--- src/rtl/decode_stage.sv ---
// MIPS instruction-decode stage: register file with writeback bypass, control
// decode, immediate sign extension, load-use hazard detection and ID/EX register.
module decode_stage #(
    parameter int REG_COUNT = 32,
    parameter int DATA_W    = 32
) (
    input  logic              clk,
    input  logic              reset,
    input  logic [31:0]       instruction_if_id,
    input  logic [DATA_W-1:0] next_address_if_id,
    input  logic              flush,
    input  logic              ctrl_regWrite_wb,
    input  logic [4:0]        write_register_wb,
    input  logic [DATA_W-1:0] write_data_wb,
    output logic              hazard_stall,
    output logic [DATA_W-1:0] read_data_1_id_ex,
    output logic [DATA_W-1:0] read_data_2_id_ex,
    output logic [DATA_W-1:0] extended_branch_offset_id_ex,
    output logic [DATA_W-1:0] supposed_next_address_id_ex,
    output logic [4:0]        next_instruction_20_16_id_ex,
    output logic [4:0]        next_instruction_15_11_id_ex,
    output logic [1:0]        ctrl_aluOp_id_ex,
    output logic              ctrl_aluSrc_id_ex,
    output logic              ctrl_regDest_id_ex,
    output logic              ctrl_memRead_id_ex,
    output logic              ctrl_memWrite_id_ex,
    output logic              ctrl_memToReg_id_ex,
    output logic              ctrl_regWrite_id_ex,
    output logic              ctrl_branch_id_ex,
    output logic              illegal_opcode_id_ex
);

    typedef enum logic [5:0] {
        OP_RTYPE = 6'b000000,
        OP_LW    = 6'b100011,
        OP_SW    = 6'b101011,
        OP_BEQ   = 6'b000100,
        OP_ADDI  = 6'b001000
    } opcode_e;

    logic [DATA_W-1:0] r_regs [REG_COUNT];

    logic [5:0]        w_opcode;
    logic [4:0]        w_rs;
    logic [4:0]        w_rt;
    logic [4:0]        w_rd;
    logic              w_wbActive;
    logic [DATA_W-1:0] w_readData1;
    logic [DATA_W-1:0] w_readData2;
    logic [DATA_W-1:0] w_extImm;

    logic [1:0]        w_aluOp;
    logic              w_aluSrc;
    logic              w_regDest;
    logic              w_memRead;
    logic              w_memWrite;
    logic              w_memToReg;
    logic              w_regWrite;
    logic              w_branch;
    logic              w_illegal;
    logic              w_bubble;

    assign w_opcode   = instruction_if_id[31:26];
    assign w_rs       = instruction_if_id[25:21];
    assign w_rt       = instruction_if_id[20:16];
    assign w_rd       = instruction_if_id[15:11];
    assign w_extImm   = {{(DATA_W-16){instruction_if_id[15]}}, instruction_if_id[15:0]};
    assign w_wbActive = ctrl_regWrite_wb && (write_register_wb != 5'd0);

    always_ff @(posedge clk) begin
        if (!reset) begin
            for (int i = 0; i < REG_COUNT; i++) begin
                r_regs[i] <= '0;
            end
        end else if (w_wbActive) begin
            r_regs[write_register_wb] <= write_data_wb;
        end
    end

    // Writeback data is forwarded so a same-cycle write is visible to decode.
    always_comb begin
        w_readData1 = '0;
        w_readData2 = '0;
        if (w_rs != 5'd0) begin
            w_readData1 = (w_wbActive && write_register_wb == w_rs) ? write_data_wb : r_regs[w_rs];
        end
        if (w_rt != 5'd0) begin
            w_readData2 = (w_wbActive && write_register_wb == w_rt) ? write_data_wb : r_regs[w_rt];
        end
    end

    always_comb begin
        w_aluOp    = 2'b00;
        w_aluSrc   = 1'b0;
        w_regDest  = 1'b0;
        w_memRead  = 1'b0;
        w_memWrite = 1'b0;
        w_memToReg = 1'b0;
        w_regWrite = 1'b0;
        w_branch   = 1'b0;
        w_illegal  = 1'b0;
        case (w_opcode)
            OP_RTYPE: begin
                w_regDest  = 1'b1;
                w_aluOp    = 2'b10;
                w_regWrite = 1'b1;
            end
            OP_LW: begin
                w_aluSrc   = 1'b1;
                w_memRead  = 1'b1;
                w_memToReg = 1'b1;
                w_regWrite = 1'b1;
            end
            OP_SW: begin
                w_aluSrc   = 1'b1;
                w_memWrite = 1'b1;
            end
            OP_BEQ: begin
                w_branch   = 1'b1;
                w_aluOp    = 2'b01;
            end
            OP_ADDI: begin
                w_aluSrc   = 1'b1;
                w_regWrite = 1'b1;
            end
            default: w_illegal = 1'b1;
        endcase
    end

    // rs and rt are both compared regardless of opcode, so stalls are conservative.
    assign hazard_stall = ctrl_memRead_id_ex
                       && (next_instruction_20_16_id_ex == w_rs || next_instruction_20_16_id_ex == w_rt)
                       && (next_instruction_20_16_id_ex != 5'd0);
    assign w_bubble = flush || hazard_stall;

    always_ff @(posedge clk) begin
        if (!reset) begin
            read_data_1_id_ex            <= '0;
            read_data_2_id_ex            <= '0;
            extended_branch_offset_id_ex <= '0;
            supposed_next_address_id_ex  <= '0;
            next_instruction_20_16_id_ex <= '0;
            next_instruction_15_11_id_ex <= '0;
            ctrl_aluOp_id_ex             <= '0;
            ctrl_aluSrc_id_ex            <= 1'b0;
            ctrl_regDest_id_ex           <= 1'b0;
            ctrl_memRead_id_ex           <= 1'b0;
            ctrl_memWrite_id_ex          <= 1'b0;
            ctrl_memToReg_id_ex          <= 1'b0;
            ctrl_regWrite_id_ex          <= 1'b0;
            ctrl_branch_id_ex            <= 1'b0;
            illegal_opcode_id_ex         <= 1'b0;
        end else begin
            read_data_1_id_ex            <= w_readData1;
            read_data_2_id_ex            <= w_readData2;
            extended_branch_offset_id_ex <= w_extImm;
            supposed_next_address_id_ex  <= next_address_if_id;
            next_instruction_20_16_id_ex <= w_rt;
            next_instruction_15_11_id_ex <= w_rd;
            // A bubble keeps the data fields but kills every control bit.
            ctrl_aluOp_id_ex             <= w_bubble ? 2'b00 : w_aluOp;
            ctrl_aluSrc_id_ex            <= w_aluSrc   && !w_bubble;
            ctrl_regDest_id_ex           <= w_regDest  && !w_bubble;
            ctrl_memRead_id_ex           <= w_memRead  && !w_bubble;
            ctrl_memWrite_id_ex          <= w_memWrite && !w_bubble;
            ctrl_memToReg_id_ex          <= w_memToReg && !w_bubble;
            ctrl_regWrite_id_ex          <= w_regWrite && !w_bubble;
            ctrl_branch_id_ex            <= w_branch   && !w_bubble;
            illegal_opcode_id_ex         <= w_illegal  && !w_bubble;
        end
    end

endmodule

--- config.mk ---
export PLATFORM = ihp-sg13g2
export DESIGN_NAME = decode_stage
export DESIGN_NICKNAME = d
export VERILOG_FILES = /design/src/rtl/decode_stage.sv
export SDC_FILE = /design/constraint.sdc
export NUM_CORES = 2
export LEC_CHECK = 0
export BUFFER_PORTS_ARGS = -buffer_cell sg13g2_buf_2
export CORE_ASPECT_RATIO = 2
export CORE_UTILIZATION = 40
export CTS_CLUSTER_DIAMETER = 80
export CTS_CLUSTER_SIZE = 7
export DETAILED_ROUTE_END_ITERATION = 16
export PLACE_DENSITY_LB_ADDON = 0.25
export SLEW_MARGIN = 40
export SYNTH_ARGS = -nofsm -noshare
export SYNTH_HDL_FRONTEND = slang
export SYNTH_SLANG_ARGS = --single-unit
--- constraint.sdc ---
create_clock -name clk -period 1.77 [get_ports clk]
set_input_delay 0.0885 -clock clk [delete_from_list [all_inputs] [get_ports clk]]
set_output_delay 0.0885 -clock clk [all_outputs]
set_load 0.05 [all_outputs]
--- ihp-sg13g2_excerpts/config.mk ---
# From ihp-sg13g2/config.mk (excerpt)
# The design's config.mk overrides what is set with ?=.
export DONT_USE_CELLS += \
sg13g2_lgcp_1 \
sg13g2_sighold \
sg13g2_slgcp_1 \
sg13g2_dfrbp_2
export IO_PLACER_V ?= Metal2
export IO_PLACER_H ?= Metal3
export MIN_ROUTING_LAYER    ?= Metal2
export MAX_ROUTING_LAYER    ?= Metal5
--- ihp-sg13g2_excerpts/tech.lef ---
# From ihp-sg13g2/lef/sg13g2_tech.lef (excerpt)
LAYER Metal2
  TYPE ROUTING ;
  DIRECTION VERTICAL ;
  PITCH 0.48 ;
  WIDTH 0.20 ;
END Metal2
LAYER Metal3
  TYPE ROUTING ;
  DIRECTION HORIZONTAL ;
  PITCH 0.42 ;
  WIDTH 0.20 ;
END Metal3
LAYER Metal4
  TYPE ROUTING ;
  DIRECTION VERTICAL ;
  PITCH 0.48 ;
  WIDTH 0.20 ;
END Metal4
LAYER Metal5
  TYPE ROUTING ;
  DIRECTION HORIZONTAL ;
  PITCH 0.42 ;
  WIDTH 0.20 ;
END Metal5
# From ihp-sg13g2/lef/sg13g2_stdcell.lef (excerpt)
SITE CoreSite
  CLASS CORE ;
  SIZE 0.48 BY 3.78 ;
END CoreSite
--- ihp-sg13g2_excerpts/setRC.tcl ---
# From ihp-sg13g2/setRC.tcl (excerpt)
# kohm/um and pF/um, for estimates until the routed wires are extracted.
set_layer_rc -layer Metal2 -resistance 2.53519E-03 -capacitance 1.69121E-04
set_layer_rc -layer Metal3 -resistance 1.54329E-03 -capacitance 1.82832E-04
set_layer_rc -layer Metal4 -resistance 6.31424E-04 -capacitance 1.66454E-04
set_layer_rc -layer Metal5 -resistance 6.84051E-04 -capacitance 8.57431E-05
set_wire_rc -signal -resistance 2.07259E-03 -capacitance 1.73072E-04
set_wire_rc -clock -resistance 2.48603E-03 -capacitance 1.44812E-04
--- ihp-sg13g2_excerpts/cells.lib ---
/* Parts of the Liberty data used for synthesis and timing (excerpt, values as in the source). It
   holds, for a selection of cell families, the type with the most instances after synthesis. Some
   cells of the worst setup path after layout are included. Some of that path's arcs have their
   delay table, with only the index points near the path's slews and loads. Other cells, attributes
   and tables are omitted. */
/* ihp-sg13g2/lib/sg13g2_stdcell_typ_1p20V_25C.lib */
library (sg13g2_stdcell_typ_1p20V_25C) {
  delay_model : table_lookup;
  capacitive_load_unit (1,pf);
  leakage_power_unit : "1pW";
  time_unit : "1ns";
  voltage_unit : "1V";
  nom_temperature : 25;
  nom_voltage : 1.2;
  operating_conditions (sg13g2_stdcell_typ_1p20V_25C) {
    process : 1;
    temperature : 25;
    voltage : 1.2;
  }
  lu_table_template (TIMING_DELAY_7x7ds1) {
    variable_1 : input_net_transition;
    variable_2 : total_output_net_capacitance;
  }
  cell (sg13g2_and2_1) {
    area : 9.072;
    pin (X) {
      direction : "output";
      function : "(A*B)";
      timing () {
        related_pin : "B";
        timing_sense : positive_unate;
        timing_type : combinational;
        cell_fall (TIMING_DELAY_7x7ds1) {
          index_1 ("0.0186, 0.0966, 0.174");
          index_2 ("0.001, 0.0234, 0.039");
          values ( \
            "0.0614448, 0.117965, 0.153018", \
            "0.0973659, 0.155017, 0.190214", \
            "0.120862, 0.179861, 0.215178" \
          );
        }
      }
    }
    pin (A) {
      direction : "input";
      capacitance : 0.00254256;
      rise_capacitance : 0.00254437;
      fall_capacitance : 0.00254074;
    }
    pin (B) {
      direction : "input";
      capacitance : 0.00253612;
      rise_capacitance : 0.0025895;
      fall_capacitance : 0.00248274;
    }
  }
  cell (sg13g2_buf_4) {
    area : 14.5152;
    pin (X) {
      direction : "output";
      function : "A";
      timing () {
        related_pin : "A";
        timing_sense : positive_unate;
        timing_type : combinational;
        cell_fall (TIMING_DELAY_7x7ds1) {
          index_1 ("0.0966, 0.174, 0.3294");
          index_2 ("0.001, 0.0936, 0.156");
          values ( \
            "0.0998451, 0.165055, 0.200625", \
            "0.124525, 0.191821, 0.227359", \
            "0.159644, 0.231784, 0.267445" \
          );
        }
      }
    }
    pin (A) {
      direction : "input";
      capacitance : 0.00370215;
      rise_capacitance : 0.0038592;
      fall_capacitance : 0.00354511;
    }
  }
  cell (sg13g2_dfrbpq_1) {
    area : 48.9888;
    cell_leakage_power : 510.516;
    pin (Q) {
      direction : "output";
      function : "IQ";
    }
    pin (CLK) {
      direction : "input";
      capacitance : 0.00276968;
      rise_capacitance : 0.00296935;
      fall_capacitance : 0.00253673;
    }
    pin (D) {
      direction : "input";
      capacitance : 0.00141962;
      rise_capacitance : 0.00140953;
      fall_capacitance : 0.00142972;
    }
    pin (RESET_B) {
      direction : "input";
      capacitance : 0.00508666;
      rise_capacitance : 0.00509659;
      fall_capacitance : 0.00507838;
    }
    ff (IQ,IQN) {
      clear : "RESET_B'";
      clocked_on : "CLK";
      next_state : "D";
    }
  }
  cell (sg13g2_nand2_1) {
    area : 7.2576;
    cell_leakage_power : 81.2456;
    pin (Y) {
      direction : "output";
      function : "!(A*B)";
    }
    pin (A) {
      direction : "input";
      capacitance : 0.00288593;
      rise_capacitance : 0.00292764;
      fall_capacitance : 0.00284422;
    }
    pin (B) {
      direction : "input";
      capacitance : 0.00297812;
      rise_capacitance : 0.00309603;
      fall_capacitance : 0.0028602;
    }
  }
  cell (sg13g2_nand2_2) {
    area : 10.8864;
    pin (Y) {
      direction : "output";
      function : "!(A*B)";
      timing () {
        related_pin : "B";
        timing_sense : negative_unate;
        timing_type : combinational;
        cell_fall (TIMING_DELAY_7x7ds1) {
          index_1 ("0.174, 0.3294, 0.6408");
          index_2 ("0.001, 0.0468");
          values ( \
            "0.0707263, 0.201703", \
            "0.0874377, 0.253501", \
            "0.109149, 0.33448" \
          );
        }
      }
    }
    pin (A) {
      direction : "input";
      capacitance : 0.00559162;
      rise_capacitance : 0.00568422;
      fall_capacitance : 0.00549903;
    }
    pin (B) {
      direction : "input";
      capacitance : 0.00571313;
      rise_capacitance : 0.00595231;
      fall_capacitance : 0.00547395;
    }
  }
  cell (sg13g2_o21ai_1) {
    area : 9.072;
    cell_leakage_power : 126.64;
    pin (Y) {
      direction : "output";
      function : "!((A1+A2)*B1)";
      timing () {
        related_pin : "A1";
        timing_sense : negative_unate;
        timing_type : combinational;
        cell_rise (TIMING_DELAY_7x7ds1) {
          index_1 ("0.0186, 0.0966");
          index_2 ("0.0234, 0.039, 0.0648, 0.108");
          values ( \
            "0.223627, 0.330984, 0.508018, 0.804765", \
            "0.256032, 0.363672, 0.540956, 0.837477" \
          );
        }
      }
    }
    pin (A1) {
      direction : "input";
      capacitance : 0.00337155;
      rise_capacitance : 0.00346418;
      fall_capacitance : 0.00327892;
    }
    pin (A2) {
      direction : "input";
      capacitance : 0.0033406;
      rise_capacitance : 0.00352754;
      fall_capacitance : 0.00315366;
    }
    pin (B1) {
      direction : "input";
      capacitance : 0.00320963;
      rise_capacitance : 0.00329962;
      fall_capacitance : 0.00311964;
    }
  }
  cell (sg13g2_or4_1) {
    area : 14.5152;
    pin (X) {
      direction : "output";
      function : "(A+B+C+D)";
      timing () {
        related_pin : "C";
        timing_sense : positive_unate;
        timing_type : combinational;
        cell_fall (TIMING_DELAY_7x7ds1) {
          index_1 ("0.0186, 0.0966, 0.174");
          index_2 ("0.001, 0.0234");
          values ( \
            "0.166238, 0.252877", \
            "0.191865, 0.279143", \
            "0.213231, 0.301363" \
          );
        }
      }
    }
    pin (A) {
      direction : "input";
      capacitance : 0.00258785;
      rise_capacitance : 0.00260102;
      fall_capacitance : 0.00257468;
    }
    pin (B) {
      direction : "input";
      capacitance : 0.00249715;
      rise_capacitance : 0.00253225;
      fall_capacitance : 0.00246206;
    }
    pin (C) {
      direction : "input";
      capacitance : 0.00246439;
      rise_capacitance : 0.00251537;
      fall_capacitance : 0.00241342;
    }
    pin (D) {
      direction : "input";
      capacitance : 0.00238229;
      rise_capacitance : 0.00248657;
      fall_capacitance : 0.00227801;
    }
  }
}
# Word level (Yosys, flattened, before mapping)
# Memories as Yosys holds them, arrays and structs flattened. A register that Yosys moved wholly into a read port is not among the register bits.
# Index checks and enable logic that the tools add are counted.
# Widths: inputs -> output; s select.
[word_totals] inputBits=105 ramBits=1024 register_bits=67 word_cells=62 output_inout_bits=149 n_memories=1
[mem_list] name="r_regs" words=32 width=32 read_ports=2 rd_ports_with_merged_regs=2 write_ports=32 line="41" rtl="logic [DATA_W-1:0] r_regs [REG_COUNT];"
[op_classes] bitwise_logic=1 n_mux=15 eq_ne=6 n_reduce_logical=27
[ops] op="$mux 32" n=1
[ops] op="$reduce_or 32->1" n=1
[ops] op="$reduce_bool 5->1" n=4
[ops] op="$eq 6x6->1 const B" n=2
[ops] op="$mux 1" n=12
[ops] op="$eq 5x5->1" n=2
[ops] op="$logic_and 1x1->1" n=10
[ops] op="$eq 6x3->1 const B" n=1
[ops] op="$eq 6x4->1 const B" n=1
[ops] op="$logic_not 6->1" n=1
[ops] op="$reduce_or 3->1" n=2
[ops] op="$mux 5" n=1
[ops] op="$reduce_or 5->1" n=1
[ops] op="$pmux 2 s2" n=1
[ops] op="$reduce_and 2->1" n=2
[ops] op="$logic_not 1->1" n=3
[ops] op="$logic_or 1x1->1" n=2
[ops] op="$reduce_or 2->1" n=1
[ops] op="$not 1->1" n=1

# Logic depth before layout (Yosys ltp)
[logic_depth] ltp_word=7 ltp_mapped=10 mapped_depth_nobuf=6

# Least setup slack after synthesis
# Ideal clock, no wire load.
[synth_path] kind="reg2reg" start="reg next_instruction_20_16_id_ex[0]" end="reg ctrl_memToReg_id_ex" path_buffers=2 path_stages_with_launch=8 slack_ps=542 required_time_ps=1640 synth_period_minus_slack_ps=1228 setup_time_ps=130 arrival_ps=1098 cell_sequence="dfrbpq_1 or4_1 o21ai_1 o21ai_1 buf_1 or3_1 buf_2 nor3_1"
[synth_between] elab_chain_len=7 word_cells_on_any_way=9 cone_classes="eq/ne: 2; reduce/logical: 7"
[synth_rtl] element="from (decl)" line="20" rtl="output logic [4:0] next_instruction_20_16_id_ex,"
[synth_rtl] element="from (signal assigned)" line="158" rtl="next_instruction_20_16_id_ex <= w_rt;"
[synth_rtl] element="$eq 5x5->1" line="132" rtl="&& (next_instruction_20_16_id_ex == w_rs || next_instruction_20_16_id_ex == w_rt)"
[synth_rtl] element="$logic_or 1x1->1" line="132"
[synth_rtl] element="$logic_and 1x1->1" line="132"
[synth_rtl] element="$logic_and 1x1->1 (*)" line="133" rtl="&& (next_instruction_20_16_id_ex != 5'd0);"
[synth_rtl] element="$logic_or 1x1->1 (*)" line="134" rtl="assign w_bubble = flush || hazard_stall;"
[synth_rtl] element="$logic_not 1->1 (*)" line="166" rtl="ctrl_memToReg_id_ex <= w_memToReg && !w_bubble;"
[synth_rtl] element="$logic_and 1x1->1 (*)" line="166"
[synth_rtl] element="to (signal assigned)" line="166"
[synth_rtl] element="to (decl)" line="27" rtl="output logic ctrl_memToReg_id_ex,"
# Every way passes the cells marked *; elsewhere a longest branch is shown, timed or not.
# A chain may end at the register's enable or synchronous reset.

# Final worst setup path
[layout_path] start="in reset" end="reg read_data_1_id_ex[11] (read register of r_regs)"
[layout_between] elab_chain_len=2
[layout_rtl] element="from (decl)" line="8" rtl="input logic reset,"
[layout_rtl] element="$reduce_and 2->1 (no line)"
[layout_rtl] element="$logic_not 1->1 (no line)"
[layout_rtl] element="to (decl)" line="16" rtl="output logic [DATA_W-1:0] read_data_1_id_ex,"
# No other way between the ends.

# Use of the excerpt's cells after synthesis
[synth_cell_usage] cell_type="nand2_1" n=1983 total_area_um2=14391.8
[synth_cell_usage] cell_type="o21ai_1" n=1167 total_area_um2=10587.0
[synth_cell_usage] cell_type="dfrbpq_1" n=1118 total_area_um2=54769.5
[synth_cell_usage] cell_type="buf_4" n=163 total_area_um2=2366.0
[synth_cell_usage] cell_type="and2_1" n=80 total_area_um2=725.8
[synth_cell_usage] cell_type="or4_1" n=17 total_area_um2=246.8
[synth_cell_usage] cell_type="nand2_2" n=6 total_area_um2=65.3
[synth_cell_usage] cell_type="types not in the excerpt (28)" n=2064 total_area_um2=33323.6
[synth_cell_usage] cell_type="total" n=6598 total_area_um2=116475.7

# Cell delays on the worst setup path of the routed design
# With extracted wires. A load is pins plus wire; the timer also models wire resistance, so a delay can differ from the table's value at that load.
[layout_path_start] kind="in2reg" port_arrival_ns=0.0885
[layout_path_arcs] cell_type="dlygate4sd3_1" arc="A -> X" edges="fall -> fall" wire_delay_in_ns=0.0001 input_transition_ns=0.0002 fanout=1 load_cap_pF=0.0076 arc_delay_ns=0.3718 t_out_ns=0.4604
[layout_path_arcs] cell_type="buf_2" arc="A -> X" edges="fall -> fall" wire_delay_in_ns=0.0002 input_transition_ns=0.0498 fanout=6 load_cap_pF=0.0532 arc_delay_ns=0.1432 t_out_ns=0.6038
[layout_path_arcs] cell_type="and3_2" arc="B -> X" edges="fall -> fall" wire_delay_in_ns=0.0031 input_transition_ns=0.0903 fanout=5 load_cap_pF=0.0512 arc_delay_ns=0.1861 t_out_ns=0.7931
[layout_path_arcs] cell_type="and2_1" arc="B -> X" edges="fall -> fall" wire_delay_in_ns=0.0013 input_transition_ns=0.0907 fanout=2 load_cap_pF=0.0075 arc_delay_ns=0.1113 t_out_ns=0.9057
[layout_path_arcs] cell_type="o21ai_1" arc="A1 -> Y" edges="fall -> rise" wire_delay_in_ns=0.0000 input_transition_ns=0.0345 fanout=3 load_cap_pF=0.0430 arc_delay_ns=0.3644 t_out_ns=1.2701
[layout_path_arcs] cell_type="nand2_2" arc="B -> Y" edges="rise -> fall" wire_delay_in_ns=0.0008 input_transition_ns=0.4416 fanout=2 load_cap_pF=0.0136 arc_delay_ns=0.1468 t_out_ns=1.4177
[layout_path_arcs] cell_type="buf_4" arc="A -> X" edges="fall -> fall" wire_delay_in_ns=0.0002 input_transition_ns=0.0984 fanout=5 load_cap_pF=0.0789 arc_delay_ns=0.1530 t_out_ns=1.5709
[layout_path_arcs] cell_type="buf_1" arc="A -> X" edges="fall -> fall" wire_delay_in_ns=0.0006 input_transition_ns=0.0763 fanout=3 load_cap_pF=0.0298 arc_delay_ns=0.1470 t_out_ns=1.7184
[layout_path_arcs] cell_type="or4_1" arc="C -> X" edges="fall -> fall" wire_delay_in_ns=0.0000 input_transition_ns=0.0982 fanout=1 load_cap_pF=0.0049 arc_delay_ns=0.2074 t_out_ns=1.9258
[layout_path_arcs] cell_type="o21ai_1" arc="B1 -> Y" edges="fall -> rise" wire_delay_in_ns=0.0000 input_transition_ns=0.0488 fanout=1 load_cap_pF=0.0132 arc_delay_ns=0.0819 t_out_ns=2.0078
[layout_capture] arrival_ns=2.0080 required_time_ns=1.9990 slack_ns=-0.0091

==> results.cfg <==
[outcome]
run_status = finished with violations
violations = max-fanout violations, negative setup slack

[route]
first_pass_iters = 5
wl_metal2_um = 187000
antenna_left = 0
viasPerCell = 6.73
routed-wl-metal3_um = 138000
wl_per_cell_um = 41.7
routed_wl_um = 368000
drcViolationCount = 0
drt-initial-drc-count = 5924
routed-wl-metal4_um = 43500
via_count = 59400

[synthesis]
yosysMostFrequentCell = nand2_1
ys_dominant_reg_cell = dfrbpq_1
synthTopCellsByCount = nand2_1, o21ai_1, dfrbpq_1
synth.avg_cell_area_um2 = 17.7
yosysWarnings = 1
syn_inst = 6598
synth_cell_type_count = 35
ys_seq_area_frac = 0.470
synth.cell_area_um2 = 116000
ys_top_cells_by_area = dfrbpq_1, nand2_1, mux4_1
synthDominantCellAreaShare = 0.470
synth_top_area_cell = dfrbpq_1
yosys_register_bits = 1118

[pwr]
p_per_area_nw_per_um2 = 463
p_leak_uw = 10.1
max-vdd-ir-drop_uv = 18000

[worst_setup_path]
r2r-start = next_instruction_20_16_id_ex[0]$_SDFF_PN0_
endpoint_kind = flip-flop
path_max_fanout = 6
r2r_end = ctrl_memWrite_id_ex$_SDFF_PN0_
criticalPathCategory = input pin to flip-flop
cp.arrival_ps = 2010
r2r_slack_ps = 190
required_ps = 2000
start_kind = input pin
worstRegToRegCells = 6

[grt]
grt.overflow.total = 0
grt_pass1_wl_um = 502000
grt_pass1_vias = 54100
grt_max_degree = 9
track_usage = 0.139
antenna_found_initial = 9

[sta]
drv_fanout = 1
tightest_slew_ps = 538
period_share = 1.01
hold_slack_ps = 165
hold_viol_final = 0
setup_slack_ps = -9.09
min_period_ps = 1780
grt_setup_unrepaired = false
relSlewSlack = 0.786
fmax_ghz = 0.562
finalSetupViolations = 1
fin_skew_ps = 20.5
slew_viol_final = 0

[finish]
areaGrowthSynthToFinish_pct = 22.1
fillers = 16500
layout-drive-gt1-share = 0.117
final_cell_area_um2 = 142000
nets = 8922

[hold_path]
whs_endpoint = next_instruction_20_16_id_ex[0]$_SDFF_PN0_
hold-path-cell-count = 4
hp-class = input pin to flip-flop
min_from = instruction_if_id[16]

[run]
maxCapViolations = 0

[die]
ios = 254
num_tap_cells = 0
die_area_um2 = 332000
core_um2 = 290000
die_x_um = 417
die_y_um = 798
start_util = 0.402
rows = 201

[clock_network]
cts_setup_buffers = 0
clockRootBuffer = buf_16
cts_tree = done
clk_pin_slew_ps = 20
cts_max_path_buffers = 4
clock-sinks = 1118
clkLatencyLatePin_ps = 410
htree_levels = 5
numCtsBuffers = 203

[place]
globalplace.congestion = 0.544
port_buffers = 253
dp_hpwl_um = 295000
place_area_um2 = 131000
## critical path, cell delays in order
cell,delay (ps)
dlygate4sd3_1,370
buf_2,140
and3_2,190
and2_1,110
o21ai_1,360
nand2_2,150
buf_4,150
buf_1,150
or4_1,210
o21ai_1,80
## report_power, final
group          switching, µW  internal, µW
logic                   2850          2050
clock network           8810         17300
registers                160         34600
## metrics by stage
step | total power, µW | instances | setup TNS [ps] | setup WS, ps | utilization
finish | 65800 | 8834 | -9.09 | -9.09 | 0.491
global placement | 39700 | 8516 | -537 | -92.6 | 0.452
CTS | 65600 | 8826 | 0 | 68.9 | 0.491
floorplan | 38000 | 7715 | 0 | 542 | -
detailed placement | 39700 | 8518 | -2830 | -313 | 0.452
global route | 66900 | 8833 | 0 | 17.7 | 0.491
## final cells by class
class | count | area (µm²) | share of cell area
Clock inverter | 4 | 25.4 | 0.000179
Antenna cell | 7 | 38.1 | 0.000268
Inverter | 49 | 274 | 0.00193
Tie cell | 1118 | 8110 | 0.0571
Clock buffer | 211 | 9570 | 0.0673
Timing Repair Buffer | 1662 | 17400 | 0.122
Sequential cell | 1118 | 54800 | 0.385
Multi-Input combinational cell | 4665 | 52000 | 0.366
## layer usage
metal | global-route usage | part of all wire
Metal5 | 0 | 0.00058
Metal4 | 0.0253 | 0.12
Metal3 | 0.184 | 0.37
Metal2 | 0.363 | 0.51
## cells in the final DEF (no fill, tap or decap), drive strengths merged, types with 3 or more instances in the layout
| master | netlist | layout |
|---|---|---|
| nand4 | 29 | 29 |
| a22oi | 88 | 88 |
| nand3 | 79 | 79 |
| nor2 | 214 | 214 |
| inv | 49 | 53 |
| or4 | 17 | 17 |
| a21oi | 70 | 70 |
| a221oi | 114 | 114 |
| nor4 | 26 | 26 |
| o21ai | 1167 | 1167 |
| nor2b | 32 | 32 |
| buf | 765 | 1779 |
| or3 | 8 | 8 |
| dfrbpq | 1118 | 1118 |
| mux2 | 202 | 202 |
| tiehi | 1 | 1118 |
| nand2b | 86 | 86 |
| a21o | 6 | 6 |
| and2 | 80 | 80 |
| and4 | 4 | 4 |
| nor3 | 38 | 38 |
| xor2 | 17 | 17 |
| dlygate4sd3 | 0 | 94 |
| nand3b | 3 | 3 |
| or2 | 29 | 29 |
| antennanp | 0 | 7 |
| nand2 | 1989 | 1989 |
| mux4 | 365 | 365 |
## sequential cells by signal (all words and copies together), names as in the netlist
signal and count:
read_data_1_id_ex 32, ctrl_aluOp_id_ex 2, ctrl_aluSrc_id_ex 1, supposed_next_address_id_ex 32, ctrl_memWrite_id_ex 1, ctrl_regWrite_id_ex 1
extended_branch_offset_id_ex 16, ctrl_branch_id_ex 1, ctrl_memToReg_id_ex 1, next_instruction_20_16_id_ex 5, illegal_opcode_id_ex 1, read_data_2_id_ex 32
r_regs 992, ctrl_regDest_id_ex 1
## cells by family after synthesis
family / share of synthesized area
xor+xnor: 0.00224
flops: 0.470
buf+inv: 0.0835
simple gates: 0.174
mux: 0.151
other cells: 0.0000623
compound gates: 0.119
## worst max-delay path by stage
stage / startpoint / to / slack, ps / cells after the start
finish: reset / read_data_1_id_ex[11]$_SDFF_PN0_ / -9 / 10
global route: reset / r_regs[24][28]$_SDFFCE_PN0P_ / 20 / 10
CTS: reset / r_regs[25][8]$_SDFFCE_PN0P_ / 70 / 10
detailed placement: instruction_if_id[22] / read_data_1_id_ex[22]$_SDFF_PN0_ / -310 / 11
global placement: instruction_if_id[17] / read_data_2_id_ex[5]$_SDFF_PN0_ / -90 / 10
floorplan: next_instruction_20_16_id_ex[0]$_SDFF_PN0_ / ctrl_memToReg_id_ex$_SDFF_PN0_ / 540 / 7
## what timing repair did
action                     in CTS  in global routing
hold endpoints to repair      433                  1
setup endpoints to repair       0                 13
resized for setup               0                  4
hold buffers                   93                  1
No activity file was read; power rests on OpenSTA's default activity.
